$ cat config.mk
export PLATFORM = ihp-sg13g2
export DESIGN_NAME = spell_wb_host_flat
export DESIGN_NICKNAME = d
export VERILOG_FILES = /design/src/rtl/spell_wb_host_if.sv /design/src/rtl/spell_wb_host.sv /design/src/flat_wrapper.sv
export SDC_FILE = /design/constraint.sdc
export NUM_CORES = 1
export LEC_CHECK = 0
export ABC_CLOCK_PERIOD_IN_PS = 900
export BUFFER_PORTS_ARGS = -buffer_cell sg13g2_buf_2
export CORE_MARGIN = 18
export CORE_UTILIZATION = 45
export DETAILED_ROUTE_END_ITERATION = 10
export PLACE_DENSITY = 0.74
export SLEW_MARGIN = 20
export SYNTH_ARGS = -nofsm -noshare
export SYNTH_HDL_FRONTEND = slang
export SYNTH_SLANG_ARGS = --single-unit
$ cat constraint.sdc
create_clock -name clock -period 0.9 [get_ports clock]
set_input_delay 0.09 -clock clock [delete_from_list [all_inputs] [get_ports clock]]
set_output_delay 0.09 -clock clock [all_outputs]
set_load 0.05 [all_outputs]
$ cat src/rtl/spell_wb_host_if.sv
// Command, response and Wishbone signal bundle for spell_wb_host.
// master = the host itself, slave = the harness side driving commands and acks.
interface spell_wb_host_if #(
  parameter int ADDR_W = 24
);
  logic              cmd_valid;
  logic              cmd_ready;
  logic [1:0]        cmd_op;
  logic [ADDR_W-1:0] cmd_addr;
  logic [31:0]       cmd_data;
  logic              rsp_valid;
  logic              rsp_ready;
  logic [31:0]       rsp_data;
  logic              rsp_err;
  logic              o_wb_cyc;
  logic              o_wb_stb;
  logic              o_wb_we;
  logic [31:0]       o_wb_addr;
  logic [31:0]       o_wb_data;
  logic              i_wb_ack;
  logic [31:0]       i_wb_data;

  modport master (
    input  cmd_valid, cmd_op, cmd_addr, cmd_data, rsp_ready, i_wb_ack, i_wb_data,
    output cmd_ready, rsp_valid, rsp_data, rsp_err,
    output o_wb_cyc, o_wb_stb, o_wb_we, o_wb_addr, o_wb_data
  );

  modport slave (
    output cmd_valid, cmd_op, cmd_addr, cmd_data, rsp_ready, i_wb_ack, i_wb_data,
    input  cmd_ready, rsp_valid, rsp_data, rsp_err,
    input  o_wb_cyc, o_wb_stb, o_wb_we, o_wb_addr, o_wb_data
  );
endinterface

$ cat src/rtl/spell_wb_host.sv
// Wishbone initiator for the spell register slave: write/read/poll commands, one-cycle strobes.
// Define SPELL_WB_TIMEOUT_EN to abort transactions whose ack does not arrive within TIMEOUT cycles.
module spell_wb_host #(
  parameter int ADDR_W   = 24,
  parameter int POLL_GAP = 4,
  parameter int TIMEOUT  = 64
) (
  input logic             clock,
  input logic             reset,
  spell_wb_host_if.master bus
);
  localparam logic [1:0] OP_WRITE = 2'b00;
  localparam logic [1:0] OP_POLL  = 2'b10;
  localparam int         GAP_W    = (POLL_GAP > 1) ? $clog2(POLL_GAP) : 1;

  typedef enum logic [2:0] {
    S_IDLE,
    S_STROBE,
    S_WAIT_ACK,
    S_GAP,
    S_RESP
  } state_t;

  state_t           r_state, w_state;
  logic [1:0]       r_op, w_op;
  logic             r_cmdReady, w_cmdReady;
  logic             r_rspValid, w_rspValid;
  logic [31:0]      r_rspData, w_rspData;
  logic             r_cyc, w_cyc;
  logic             r_stb, w_stb;
  logic             r_we, w_we;
  logic [31:0]      r_wbAddr, w_wbAddr;
  logic [31:0]      r_wbData, w_wbData;
  logic [GAP_W-1:0] r_gapCnt, w_gapCnt;
  logic [31:0]      w_addrExt;
  logic             w_pollHit;

  assign w_addrExt = 32'(bus.cmd_addr[ADDR_W-1:0]);
  // During a poll the latched write data doubles as the completion mask.
  assign w_pollHit = (r_op == OP_POLL) && ((bus.i_wb_data & r_wbData) != 32'd0);

`ifdef SPELL_WB_TIMEOUT_EN
  localparam int TO_W = (TIMEOUT > 1) ? $clog2(TIMEOUT) : 1;
  logic [TO_W-1:0] r_toCnt, w_toCnt;
  logic            r_rspErr, w_rspErr;
  assign bus.rsp_err = r_rspErr;
`else
  assign bus.rsp_err = 1'b0;
  if (TIMEOUT < 1) begin : gTimeoutUnused
  end
`endif

  always_comb begin
    w_state    = r_state;
    w_op       = r_op;
    w_cmdReady = r_cmdReady;
    w_rspValid = r_rspValid;
    w_rspData  = r_rspData;
    w_cyc      = r_cyc;
    w_stb      = r_stb;
    w_we       = r_we;
    w_wbAddr   = r_wbAddr;
    w_wbData   = r_wbData;
    w_gapCnt   = r_gapCnt;
`ifdef SPELL_WB_TIMEOUT_EN
    w_toCnt    = r_toCnt;
    w_rspErr   = r_rspErr;
`endif
    case (r_state)
      S_IDLE: begin
        if (bus.cmd_valid && r_cmdReady) begin
          w_op       = bus.cmd_op;
          w_wbAddr   = w_addrExt;
          w_wbData   = bus.cmd_data;
          w_we       = (bus.cmd_op == OP_WRITE);
          w_cyc      = 1'b1;
          w_stb      = 1'b1;
          w_cmdReady = 1'b0;
          w_state    = S_STROBE;
        end
      end
      S_STROBE: begin
        w_stb   = 1'b0;
        w_state = S_WAIT_ACK;
`ifdef SPELL_WB_TIMEOUT_EN
        w_toCnt = '0;
`endif
      end
      S_WAIT_ACK: begin
        if (bus.i_wb_ack) begin
          w_cyc     = 1'b0;
          w_rspData = (r_op == OP_WRITE) ? 32'd0 : bus.i_wb_data;
`ifdef SPELL_WB_TIMEOUT_EN
          w_rspErr  = 1'b0;
`endif
          if (w_pollHit) begin
            if (POLL_GAP == 0) begin
              w_cyc   = 1'b1;
              w_stb   = 1'b1;
              w_state = S_STROBE;
            end else begin
              w_gapCnt = '0;
              w_state  = S_GAP;
            end
          end else begin
            w_rspValid = 1'b1;
            w_state    = S_RESP;
          end
        end
`ifdef SPELL_WB_TIMEOUT_EN
        else if (r_toCnt == TO_W'(TIMEOUT - 1)) begin
          w_cyc      = 1'b0;
          w_rspData  = 32'd0;
          w_rspErr   = 1'b1;
          w_rspValid = 1'b1;
          w_state    = S_RESP;
        end else begin
          w_toCnt = r_toCnt + 1'b1;
        end
`endif
      end
      S_GAP: begin
        if (r_gapCnt == GAP_W'(POLL_GAP - 1)) begin
          w_cyc   = 1'b1;
          w_stb   = 1'b1;
          w_state = S_STROBE;
        end else begin
          w_gapCnt = r_gapCnt + 1'b1;
        end
      end
      S_RESP: begin
        if (bus.rsp_ready) begin
          w_rspValid = 1'b0;
          w_cmdReady = 1'b1;
          w_state    = S_IDLE;
        end
      end
      default: w_state = S_IDLE;
    endcase
  end

  always_ff @(posedge clock) begin
    if (reset) begin
      r_state    <= S_IDLE;
      r_op       <= OP_WRITE;
      r_cmdReady <= 1'b1;
      r_rspValid <= 1'b0;
      r_rspData  <= 32'd0;
      r_cyc      <= 1'b0;
      r_stb      <= 1'b0;
      r_we       <= 1'b0;
      r_wbAddr   <= 32'd0;
      r_wbData   <= 32'd0;
      r_gapCnt   <= '0;
`ifdef SPELL_WB_TIMEOUT_EN
      r_toCnt    <= '0;
      r_rspErr   <= 1'b0;
`endif
    end else begin
      r_state    <= w_state;
      r_op       <= w_op;
      r_cmdReady <= w_cmdReady;
      r_rspValid <= w_rspValid;
      r_rspData  <= w_rspData;
      r_cyc      <= w_cyc;
      r_stb      <= w_stb;
      r_we       <= w_we;
      r_wbAddr   <= w_wbAddr;
      r_wbData   <= w_wbData;
      r_gapCnt   <= w_gapCnt;
`ifdef SPELL_WB_TIMEOUT_EN
      r_toCnt    <= w_toCnt;
      r_rspErr   <= w_rspErr;
`endif
    end
  end

  assign bus.cmd_ready = r_cmdReady;
  assign bus.rsp_valid = r_rspValid;
  assign bus.rsp_data  = r_rspData;
  assign bus.o_wb_cyc  = r_cyc;
  assign bus.o_wb_stb  = r_stb;
  assign bus.o_wb_we   = r_we;
  assign bus.o_wb_addr = r_wbAddr;
  assign bus.o_wb_data = r_wbData;
endmodule

$ cat src/flat_wrapper.sv
// flat-port wrapper written by rule: the top's interface ports become plain ports
module spell_wb_host_flat 
#(
  parameter int ADDR_W   = 24,
  parameter int POLL_GAP = 4,
  parameter int TIMEOUT  = 64
)
  (clock, reset, bus_cmd_valid, bus_cmd_op, bus_cmd_addr, bus_cmd_data, bus_rsp_ready, bus_i_wb_ack, bus_i_wb_data, bus_cmd_ready, bus_rsp_valid, bus_rsp_data, bus_rsp_err, bus_o_wb_cyc, bus_o_wb_stb, bus_o_wb_we, bus_o_wb_addr, bus_o_wb_data);
  spell_wb_host_if #(.ADDR_W(ADDR_W)) bus_i ();
  input logic clock;
  input logic reset;
  input wire logic [$bits(bus_i.cmd_valid)-1:0] bus_cmd_valid;
  input wire logic [$bits(bus_i.cmd_op)-1:0] bus_cmd_op;
  input wire logic [$bits(bus_i.cmd_addr)-1:0] bus_cmd_addr;
  input wire logic [$bits(bus_i.cmd_data)-1:0] bus_cmd_data;
  input wire logic [$bits(bus_i.rsp_ready)-1:0] bus_rsp_ready;
  input wire logic [$bits(bus_i.i_wb_ack)-1:0] bus_i_wb_ack;
  input wire logic [$bits(bus_i.i_wb_data)-1:0] bus_i_wb_data;
  output wire logic [$bits(bus_i.cmd_ready)-1:0] bus_cmd_ready;
  output wire logic [$bits(bus_i.rsp_valid)-1:0] bus_rsp_valid;
  output wire logic [$bits(bus_i.rsp_data)-1:0] bus_rsp_data;
  output wire logic [$bits(bus_i.rsp_err)-1:0] bus_rsp_err;
  output wire logic [$bits(bus_i.o_wb_cyc)-1:0] bus_o_wb_cyc;
  output wire logic [$bits(bus_i.o_wb_stb)-1:0] bus_o_wb_stb;
  output wire logic [$bits(bus_i.o_wb_we)-1:0] bus_o_wb_we;
  output wire logic [$bits(bus_i.o_wb_addr)-1:0] bus_o_wb_addr;
  output wire logic [$bits(bus_i.o_wb_data)-1:0] bus_o_wb_data;
  assign bus_i.cmd_valid = bus_cmd_valid;
  assign bus_i.cmd_op = bus_cmd_op;
  assign bus_i.cmd_addr = bus_cmd_addr;
  assign bus_i.cmd_data = bus_cmd_data;
  assign bus_i.rsp_ready = bus_rsp_ready;
  assign bus_i.i_wb_ack = bus_i_wb_ack;
  assign bus_i.i_wb_data = bus_i_wb_data;
  assign bus_cmd_ready = bus_i.cmd_ready;
  assign bus_rsp_valid = bus_i.rsp_valid;
  assign bus_rsp_data = bus_i.rsp_data;
  assign bus_rsp_err = bus_i.rsp_err;
  assign bus_o_wb_cyc = bus_i.o_wb_cyc;
  assign bus_o_wb_stb = bus_i.o_wb_stb;
  assign bus_o_wb_we = bus_i.o_wb_we;
  assign bus_o_wb_addr = bus_i.o_wb_addr;
  assign bus_o_wb_data = bus_i.o_wb_data;
  spell_wb_host #(.ADDR_W(ADDR_W), .POLL_GAP(POLL_GAP), .TIMEOUT(TIMEOUT)) u_core (.clock(clock), .reset(reset), .bus(bus_i));
endmodule
# After elaboration in Yosys (flattened, before gate mapping)
# Cells that the tools add are included.
dict set report op_classes {
  n_mux 23
  n_reduce_logical 19
  bitwise_logic 1
  eq_ne 13
  addsub 1
}
# operator count
set op_table {}
lappend op_table {{$and 32x32->32} 1}
lappend op_table {{$mux 32} 1}
lappend op_table {{$reduce_bool 32->1} 1}
lappend op_table {{$reduce_and 4->1} 4}
lappend op_table {{$mux 3} 5}
lappend op_table {{$pmux 3 s5} 1}
lappend op_table {{$mux 1} 8}
lappend op_table {{$ne 2x2->1 const B} 4}
lappend op_table {{$eq 3x2->1 const B} 2}
lappend op_table {{$mux 2} 3}
lappend op_table {{$ne 2x1->1 const B} 3}
lappend op_table {{$pmux 1 s3} 2}
lappend op_table {{$reduce_and 3->1} 2}
lappend op_table {{$reduce_bool 2->1} 3}
lappend op_table {{$reduce_bool 3->1} 2}
lappend op_table {{$eq 2x2->1 const B} 2}
lappend op_table {{$logic_not 2->1} 2}
lappend op_table {{$pmux 1 s2} 2}
lappend op_table {{$pmux 2 s2} 1}
lappend op_table {{$reduce_and 2->1} 2}
lappend op_table {{$eq 3x1->1 const B} 1}
lappend op_table {{$eq 3x3->1 const B} 1}
lappend op_table {{$logic_not 3->1} 1}
lappend op_table {{$add 2x1->2 const B} 1}
lappend op_table {{$logic_and 1x1->1} 2}
dict set report word_totals {
  input_bits 95
  out_inout_bits 102
  wordCells 68
  ff_bits 100
}

# Logic depth before layout (Yosys ltp)
# Gate-level depths: netlist of run 1.
dict set report depth {
  ltp_word 6
  depth_mapped 8
  mapped_depth_nobuf 5
}

# Least setup slack after synthesis of run 1
# Ideal clock, no wire load.
dict set report synth_path {
  path_kind {register to register}
  start {register u_core.r_cmdReady (netlist: u_core.bus.cmd_ready)}
  end {register u_core.r_cmdReady (netlist: u_core.bus.cmd_ready)}
  required_time_ps 779
  setup_slack_ps -281
  setup_ps 121
  path_buffers 2
  path_stages_with_launch 7
  synth_period_minus_slack_ps 1181
  t_arrival_ps 1060
  path_cell_list {dfrbpq_1 -> nand2_1 -> or4_1 -> buf_2 -> buf_2 -> a221oi_1 -> inv_1}
}
dict set report synth_via {
  elab_chain_len 3
}
# item line_no
set synth_lines {}
lappend synth_lines {{start, declared} spell_wb_host.sv:26} ;# logic r_cmdReady, w_cmdReady;
lappend synth_lines {{start signal, assigned} spell_wb_host.sv:162} ;# r_cmdReady <= w_cmdReady;
lappend synth_lines {{$logic_and 1x1->1} spell_wb_host.sv:71} ;# if (bus.cmd_valid && r_cmdReady) begin
lappend synth_lines {{$ne 2x1->1 (no source line)} --}
lappend synth_lines {{$reduce_and 3->1 (no source line)} --}
# No other way between the ends.
# A chain may end at the register's enable or synchronous reset.

# Final worst setup path of run 1
dict set report layout_path {
  start {register u_core.r_state[2]}
  end {register u_core.r_rspValid (netlist: u_core.bus.rsp_valid)}
}
dict set report layout_via {
  elab_chain_len 3
  word_cells_on_any_way 8
  classes_between {5 x eq/ne; 1 x mux; 2 x reduce/logical}
}
# item line_no
set layout_lines {}
lappend layout_lines {{start, declared} spell_wb_host.sv:24} ;# state_t r_state, w_state;
lappend layout_lines {{start signal, assigned} spell_wb_host.sv:160} ;# r_state <= w_state;
lappend layout_lines {{$eq 3x2->1 / $eq 3x3->1 (equally long branches)} spell_wb_host.sv:69} ;# case (r_state)
lappend layout_lines {{$ne 2x2->1 (no source line) / $reduce_bool 2->1 (equally long branches)} --}
lappend layout_lines {{$reduce_and 4->1 (no source line)} --}
lappend layout_lines {{end signal, assigned} spell_wb_host.sv:163} ;# r_rspValid <= w_rspValid;
lappend layout_lines {{end, declared} spell_wb_host.sv:27} ;# logic r_rspValid, w_rspValid;
# Parallel ways exist; a longest one is shown, timed or not.

==> metrics.cfg, run 1 <==
[die]
row_count=35
die_h_um=172
io_pins=197
die-area_um2=29500
core_um2=17900
die_x_um=172
start_util=0.463
taps=0

[routing]
drt_wl_total_um=33400
ant_nets=0
wire_per_inst_um=32.8
drc=0
drt_iter0_drc=504
drt_first_pass_iters=6
vias_per_cell=5.88
vias=5985

[synthesis]
synth.avg_cell_area_um2=16.7
yosysTopAreaCellShare=0.591
synthMuxAreaShare=0.00438
synth_xor_area_frac=0
yosysWarnings=1
synth_area_um2=8280
synth_comb_area_leader=simple AND/OR/NAND/NOR gates
synth_seq_cells=100
ys_seq_area_frac=0.591
synth.distinct_cells=28
ys_top_cells_by_area=dfrbpq_1 59%, nand2_1 14%, a21oi_1 11%
synth_compound_gate_area_share=0.139
yosysTopAreaCell=dfrbpq_1
synth_common_cells=156 x nand2_1, 100 x dfrbpq_1, 97 x a21oi_1
synthSimpleGateAreaFrac=0.209
ys.flop_type=dfrbpq_1
yosysMostFrequentCell=nand2_1
syn_inst=496

[clocking]
cts_buffer_depth=2
clk_pin_slew_worst_paths_ns=0.04
cts_tree=done
root_buffer=buf_4
numCtsBuffers=17
htree_levels=4
insertion_delay_ns=0.34
cts.sinks=100

[power]
ir_drop_mv=28.4
power_density_nw_per_um2=856
leakagePower_nw=333
clockPowerShare=0.200
power_mw=13.4
switching_power_mw=3.47
sw_frac_of_total=0.259
combPwrFrac=0.302
cell_internal_pwr_mw=9.93
pwr-share-seq=0.498

[min_path]
min_from=bus_i_wb_data[5]
hold_end=u_core.bus.rsp_data[5]
hold_class=in -> reg
holdPathStages=4

[setup_path]
r2r_end=u_core.bus.rsp_valid
critical_path_class=reg -> reg
reg2regPathDepth=7
crit_required_ns=1.11
end_kind=register
r2r_start=u_core.r_state[2]
worst_ep_arrival_time_ns=1.31
path_max_fanout=3
critPathLaunch=u_core.r_state[2]
r2r_setup_slack_ns=-0.20
cp-start-kind=register

[timing]
drv_fanout=1
max_slew.worst_pin.slew_ns=0.250
hold_slack_ns=0.00710
hold_viol=0
relSlewSlack=0.900
setup_violations=99
rsz0062_at_grt=true
setup_tns_ns=-13.28
period_needed_ns=1.10
clock_skew_ns=0.00947
fin_ws_ns=-0.195
fin_crit_sh=1.22
max_freq_ghz=0.913
slew_viol_final=0

[placed_design]
numPortBuffers=187
dp_slack_ns=-0.161
hpwl_um=19100
gp_congestion=0.584
dpl-instance-area_um2=11900

[cells_and_area]
nFillCells=504
n_antenna_cell=0
postLayoutCellArea_um2=15700
drive_gt1_frac=0.471
fin_nets=1100
area_delta_synth_final_pct=89.1

[status]
violations=max-fanout violations, negative setup slack
outcome=complete, but fails checks

[grt]
first_global_vias=5561
overflow=0
grt_pass1_wl_um=41800
grtUsageTotal=0.128
grt_start_max_net_pins=17
antenna_found_initial=0

[run]
drv_cap=0

## worst max path at each step
stage          cells after the start                        to
3_3_place_gp                       6         u_core.r_state[1]
6_report                           7      u_core.bus.rsp_valid
3_5_place_dp                       7  u_core.bus.o_wb_data[18]
2_1_floorplan                      6  u_core.bus.o_wb_addr[13]
4_1_cts                            6      u_core.bus.rsp_valid
5_1_grt                            7         u_core.r_state[0]
## layout by cell type (no fill, tap or decap), types with 36 or more instances in the layout
cell type	n
buf_8	67
nand2_2	94
dfrbpq_2	36
buf_2	182
dfrbpq_1	64
buf_1	95
dlygate4sd3_1	76
a21oi_2	65
tiehi	100
nand2_1	62
## state kept, by name, summed over array words and instances, names as in the netlist, 2 cells and up
name,cells
u_core.bus.rsp_data,32
u_core.bus.o_wb_addr,24
u_core.r_state,3
u_core.r_gapCnt,2
u_core.bus.o_wb_data,32
u_core.r_op,2
## final cells by class
class                      count  area [um^2]  share of cell area
clock buffer                  20          414              0.0264
clock inverter                12         65.3             0.00417
inverter                       4         21.8             0.00139
multi-input combinational    344         3650               0.233
sequential                   100         4960               0.317
tie                          109          791              0.0505
timing repair buffer         429         5760               0.367
## cell families (layout without fill, tap and decap cells)
group,Yosys count,in the layout
buf+inv,50,465
mux,2,2
simple gates,220,220
flops,100,100
compound gates,122,122
other cells,2,109
## worst max-delay path, cell delays in order (launching register included)
cell	delay (ns)
dfrbpq_2	0.19
nand2b_1	0.12
nor2_2	0.09
and2_2	0.15
buf_1	0.09
buf_1	0.12
nand2_1	0.10
o21ai_1	0.10
## per-stage QoR
step                      cells  utilization
after floorplan             603            -
after global placement      879        0.667
after detailed placement    879        0.667
after CTS                  1007        0.821
after global routing       1018        0.875
final                      1018        0.875
## power by group through the flow
stage	Clock, mW	Combinational, mW	Sequential, mW
2_1_floorplan	0	0.949	7.19
3_3_place_gp	0	2.46	6.68
3_5_place_dp	0	2.49	6.70
4_1_cts	2.64	3.26	6.63
5_1_grt	2.83	4.23	6.69
6_report	2.68	4.05	6.67
## what timing repair did
action                                 in CTS  in global routing
endpoints found under the hold margin      77                  1
pin swaps                                  53                 47
gates resized for setup                   136                127
hold buffers                               75                  1
setup buffers                              21                 12
setup endpoints to repair                 103                126
## layer usage
| metal | vias to the layer above | wire length, um | track usage |
|---|---|---|---|
| Metal5 | - | 33 | 0 |
| Metal4 | 6 | 3390 | 0.0110 |
| Metal3 | 429 | 12000 | 0.173 |
| Metal2 | 2871 | 17900 | 0.351 |
| Metal1 | 2679 | - | - |
Power figures use the tool's default switching activity.
==> run 2, diff against run 1 <==
--- a/config.mk
+++ b/config.mk
@@ -9,6 +9,7 @@
 export BUFFER_PORTS_ARGS = -buffer_cell sg13g2_buf_2
 export CORE_MARGIN = 18
 export CORE_UTILIZATION = 45
+export CTS_BUF_LIST = sg13g2_buf_16
 export DETAILED_ROUTE_END_ITERATION = 10
 export PLACE_DENSITY = 0.74
 export SLEW_MARGIN = 20
==> metrics.cfg, run 2 (same netlist as run 1, synthesis figures left out) <==
[die]
core_um2=17900  ; unchanged
die_x_um=172  ; unchanged
die_h_um=172  ; unchanged
io_pins=197  ; unchanged
taps=0  ; unchanged
row_count=35  ; unchanged
start_util=0.463  ; unchanged
die-area_um2=29500  ; unchanged

[timing]
drv_fanout=1  ; unchanged
relSlewSlack=0.918  ; +0.0173
max_slew.worst_pin.slew_ns=0.206  ; -0.0435 ns
fin_crit_sh=1.17  ; -0.0459
fin_ws_ns=-0.154  ; +0.0413 ns
setup_violations=100  ; +1.0%
slew_viol_final=0  ; unchanged
max_freq_ghz=0.949  ; +3.9%
period_needed_ns=1.05  ; -0.0413 ns
clock_skew_ns=0.00765  ; -0.00182 ns
hold_viol=0  ; unchanged
rsz0062_at_grt=true
setup_tns_ns=-10.60  ; +2.68 ns

[setup_path]
cp-start-kind=register
cp_cell_sequence=buf_8, or4_1, buf_8, buf_16, buf_8, nand2_1, a21oi_2
crit_top_cell=buf_8
cp_num_buf_inv=4  ; +2
max_stage_delay_ns=0.22  ; +0.03 ns
crit_required_ns=0.98  ; -0.13 ns
critical_path_class=reg -> reg
crit_slowest_cell=or4_1
cp_top_family=buffers and inverters
worst_ep_arrival_time_ns=1.14  ; -0.17 ns
end_kind=register
path_max_fanout=8  ; +5

[placed_design]
hpwl_um=19100  ; unchanged
numPortBuffers=187  ; unchanged
gp_congestion=0.584  ; unchanged

[grt]
grtUsageTotal=0.111  ; -0.0174
first_global_vias=5149  ; -7.4%
antenna_found_initial=0  ; unchanged
overflow=0  ; unchanged
grt_start_max_net_pins=17  ; unchanged
grt_pass1_wl_um=36500  ; -13%

[cells_and_area]
drive_gt1_frac=0.482  ; +0.0114
final_cell_mix=203 x buf_2, 100 x tiehi, 97 x buf_1, 90 x nand2_2, 66 x nand2_1
n_antenna_cell=0  ; unchanged
area_delta_synth_final_pct=72.8
nFillCells=682  ; +35%
final_core_utilization=0.799  ; -0.0753
fin_nets=1022  ; -7.1%
layout_commonest_cell=buf_2

[status]
outcome=complete, but fails checks
violations=max-fanout violations, negative setup slack

[clocking]
htree_levels=4  ; unchanged
cts_buffer_depth=2  ; unchanged
clk_pin_slew_worst_paths_ns=0.03  ; about the same
cts.sinks=100  ; unchanged
cts_tree=done
root_buffer=buf_16
insertion_delay_ns=0.21  ; -0.13 ns
numCtsBuffers=17  ; unchanged

[routing]
drt_iter0_drc=257  ; -49%
vias_per_cell=5.25  ; -11%
vias=4936  ; -18%
drc=0  ; unchanged
drt_wl_total_um=25600  ; -23%
ant_nets=0  ; unchanged
wire_per_inst_um=27.3  ; -17%
drt_first_pass_iters=4  ; -2

[run]
drv_cap=0  ; unchanged

[power]
sw_frac_of_total=0.235  ; -0.0234
pwr-share-seq=0.467  ; -0.031
switching_power_mw=3.36  ; -3.1%
power_mw=14.3  ; +6.5%
ir_drop_mv=17.1  ; -40%
cell_internal_pwr_mw=10.9  ; +9.9%
leakagePower_nw=368  ; +10%
combPwrFrac=0.241  ; -0.061
clockPowerShare=0.292  ; +0.092
power_density_nw_per_um2=997  ; +17%

[min_path]
hold_class=in -> reg

[run 2: routing by layer]
metal   wire length (um)  track usage  vias to the layer above
Metal5                 0            0                        -
Metal4              1090      0.00604                        0
Metal2             14100        0.285                     2272
Metal1                 -            -                     2526
Metal3             10400        0.167                      138
[run 2: area by class of cell]
class | count | area (um^2) | share of cell area
multi-input cells | 344 | 3550 | 0.248
clock buffers | 17 | 771 | 0.0539
repair buffers | 351 | 4130 | 0.289
flip-flops and latches | 100 | 4960 | 0.347
inverters | 4 | 21.8 | 0.00152
clock inverters | 15 | 81.6 | 0.00570
tie cells | 109 | 791 | 0.0553
[run 2: per-stage QoR]
step           setup WS (ns)  cell area [um^2]  instances  hold slack [ns]
5_1_grt               -0.229             14300        940           0.0269
4_1_cts               -0.153             13700        934           0.0334
2_1_floorplan        -0.0985              9410        603            0.189
3_3_place_gp          -0.126             11900        879            0.261
6_report              -0.154             14300        940           0.0503
3_5_place_dp          -0.161             11900        879            0.263
[run 2: tightest hold or removal path, cell delays in order]
cell and delay (ns):
buf_2 0.06, nand2_2 0.03, a21oi_2 0.04
[run 2: worst paths after layout]
kind,from,endpoint,slack [ns],depth (start not counted)
min reg2reg,u_core.bus.o_wb_stb,u_core.bus.o_wb_stb,0.29,2
min,bus_cmd_data[26],u_core.bus.o_wb_data[26],0.05,3
max reg2reg,u_core.r_state[1],u_core.bus.o_wb_data[13],-0.15,7
max,u_core.r_state[1],u_core.bus.o_wb_data[13],-0.15,7
[run 2: power by group through the flow]
stage                     logic, mW  clock network [mW]  registers, mW
after floorplan               0.949                   0           7.19
after global placement         2.46                   0           6.68
after detailed placement       2.49                   0           6.70
after CTS                      2.98                4.20           6.65
after global routing           3.63                4.37           6.69
final                          3.44                4.17           6.67
[run 2: repair_timing]
item                                    CTS  global route
pin swaps                                34            32
endpoints found under the setup margin  100           100
hold buffers                              0             0
setup buffers                            23             7
resized for setup                       107            84
==> run 3, diff against run 2 <==
--- a/config.mk
+++ b/config.mk
@@ -6,12 +6,12 @@
 export NUM_CORES = 1
 export LEC_CHECK = 0
 export ABC_CLOCK_PERIOD_IN_PS = 900
-export BUFFER_PORTS_ARGS = -buffer_cell sg13g2_buf_2
+export BUFFER_PORTS_ARGS = -buffer_cell sg13g2_buf_4
 export CORE_MARGIN = 18
-export CORE_UTILIZATION = 45
+export CORE_UTILIZATION = 30
 export CTS_BUF_LIST = sg13g2_buf_16
 export DETAILED_ROUTE_END_ITERATION = 10
-export PLACE_DENSITY = 0.74
+export PLACE_DENSITY = 0.51
 export SLEW_MARGIN = 20
 export SYNTH_ARGS = -nofsm -noshare
 export SYNTH_HDL_FRONTEND = slang
==> metrics.cfg, run 3 (same netlist as run 1, synthesis figures left out) <==
[status]
violations=max-fanout violations, negative setup slack
outcome=complete, but fails checks

[routing]
drt_wl_total_um=26100  ; +1.7%
drc=0  ; unchanged
vias_per_cell=4.95  ; -5.8%
vias=4685  ; -5.1%
drt_iter0_drc=184  ; -28%
wire_per_inst_um=27.5  ; +0.99%
ant_nets=0  ; unchanged
drt_first_pass_iters=4  ; unchanged

[timing]
relSlewSlack=0.889  ; -0.0289
max_freq_ghz=0.934  ; -1.6%
fin_crit_sh=1.19  ; +0.0190
slew_viol_final=0  ; unchanged
rsz0062_at_grt=true
fin_ws_ns=-0.171  ; -0.0171 ns
period_needed_ns=1.07  ; +0.0171 ns
drv_fanout=1  ; unchanged
setup_violations=98  ; -2.0%
clock_skew_ns=0.00708  ; -0.000568 ns
hold_viol=0  ; unchanged
max_slew.worst_pin.slew_ns=0.279  ; +0.0726 ns

[placed_design]
gp_congestion=0.564  ; -3.4%
hpwl_um=21200  ; +11%
dpl-instance-area_um2=13000  ; +8.7%
numPortBuffers=187  ; unchanged
dp_slack_ns=-0.236  ; -0.0748 ns

[power]
ir_drop_mv=10.9  ; -36%
power_density_nw_per_um2=943  ; -5.5%
leakagePower_nw=843  ; +130%

[grt]
grt_start_max_net_pins=17  ; unchanged
antenna_found_initial=0  ; unchanged
grt_pass1_wl_um=38200  ; +4.8%
grtUsageTotal=0.0851  ; -0.0260
overflow=0  ; unchanged
first_global_vias=5114  ; -0.68%

[die]
die-area_um2=40900  ; +39%
die_x_um=202  ; +18%
start_util=0.308  ; -0.155
core_um2=26900  ; +50%
taps=0  ; unchanged
row_count=43  ; +23%
die_h_um=202  ; +18%
io_pins=197  ; unchanged

[clocking]
htree_levels=4  ; unchanged
clk_pin_slew_worst_paths_ns=0.03  ; about the same
root_buffer=buf_16
insertion_delay_ns=0.22  ; about the same
cts_tree=done
cts_buffer_depth=2  ; unchanged
numCtsBuffers=17  ; unchanged
cts.sinks=100  ; unchanged

[cells_and_area]
drive_gt1_frac=0.504  ; +0.0218
fin_nets=1029  ; +0.68%
layout_commonest_cell=buf_4
postLayoutCellArea_um2=15800  ; +10%
nFillCells=1463  ; +110%
final_cell_mix=187 x buf_4, 108 x nand2_2, 105 x buf_1, 100 x tiehi, 65 x dfrbpq_1
area_delta_synth_final_pct=90.6
n_antenna_cell=0  ; unchanged

[setup_path]
worst_ep_arrival_time_ns=1.17  ; +0.03 ns
critical_path_class=reg -> reg
cp-start-kind=register
r2r_setup_slack_ns=-0.17  ; -0.02 ns
end_kind=register
path_max_fanout=5  ; -3
crit_required_ns=1.00  ; +0.02 ns

[run]
drv_cap=0  ; unchanged

[min_path]
hold_class=in -> reg

-- run 3: path summary, 6_finish.rpt --
check / cells past startpoint / start / endpoint
max: 6 / u_core.bus.o_wb_data[24] / u_core.r_state[1]
min: 3 / bus_cmd_data[23] / u_core.bus.o_wb_data[23]
max reg2reg: 6 / u_core.bus.o_wb_data[24] / u_core.r_state[1]
min reg2reg: 2 / u_core.bus.o_wb_addr[6] / u_core.bus.o_wb_addr[6]
-- run 3: worst max-delay path, cell delays in order (launching register included) --
cell	delay, ns
dfrbpq_2	0.18
a22oi_1	0.09
nand4_1	0.20
nor4_2	0.17
buf_2	0.13
nor3_2	0.07
a21o_1	0.12
-- run 3: metrics by stage --
step	power, mW	hold WS [ns]	util	std cells	setup TNS (ns)
2_1_floorplan	8.14	0.189	-	603	-6.01
3_3_place_gp	9.43	0.260	0.482	890	-5.29
3_5_place_dp	9.46	0.263	0.482	890	-6.53
4_1_cts	14.7	0.00772	0.568	938	-8.86
5_1_grt	15.4	0.00375	0.587	947	-14.05
6_report	14.9	0.0393	0.587	947	-7.98
-- run 3: final cells by class --
type / instances / area [um^2] / share of cell area
sequential: 100 / 4960 / 0.314
clock inverter: 15 / 81.6 / 0.00517
timing repair buffer: 358 / 5500 / 0.348
clock buffer: 17 / 771 / 0.0488
multi-input combinational: 344 / 3660 / 0.232
tie: 109 / 791 / 0.0501
inverter: 4 / 21.8 / 0.00138
-- run 3: power breakdown --
group | switching [mW] | internal [mW]
Sequential | 0.138 | 6.52
Combinational | 1.91 | 2.11
Clock | 1.42 | 2.78
Total | 3.47 | 11.4
-- run 3: what timing repair did --
item / in CTS / in global routing
pin swaps: 78 / 38
setup buffers: 16 / 17
hold buffers: 0 / 0
resized for setup: 165 / 73
setup endpoints to repair: 99 / 100
-- run 3: routing by layer --
layer	global-route usage	wire [um]	up-vias
Metal3	0.138	11700	50
Metal1	-	-	2542
Metal2	0.210	14000	2093
Metal4	0	294	0
Metal5	0	0	-
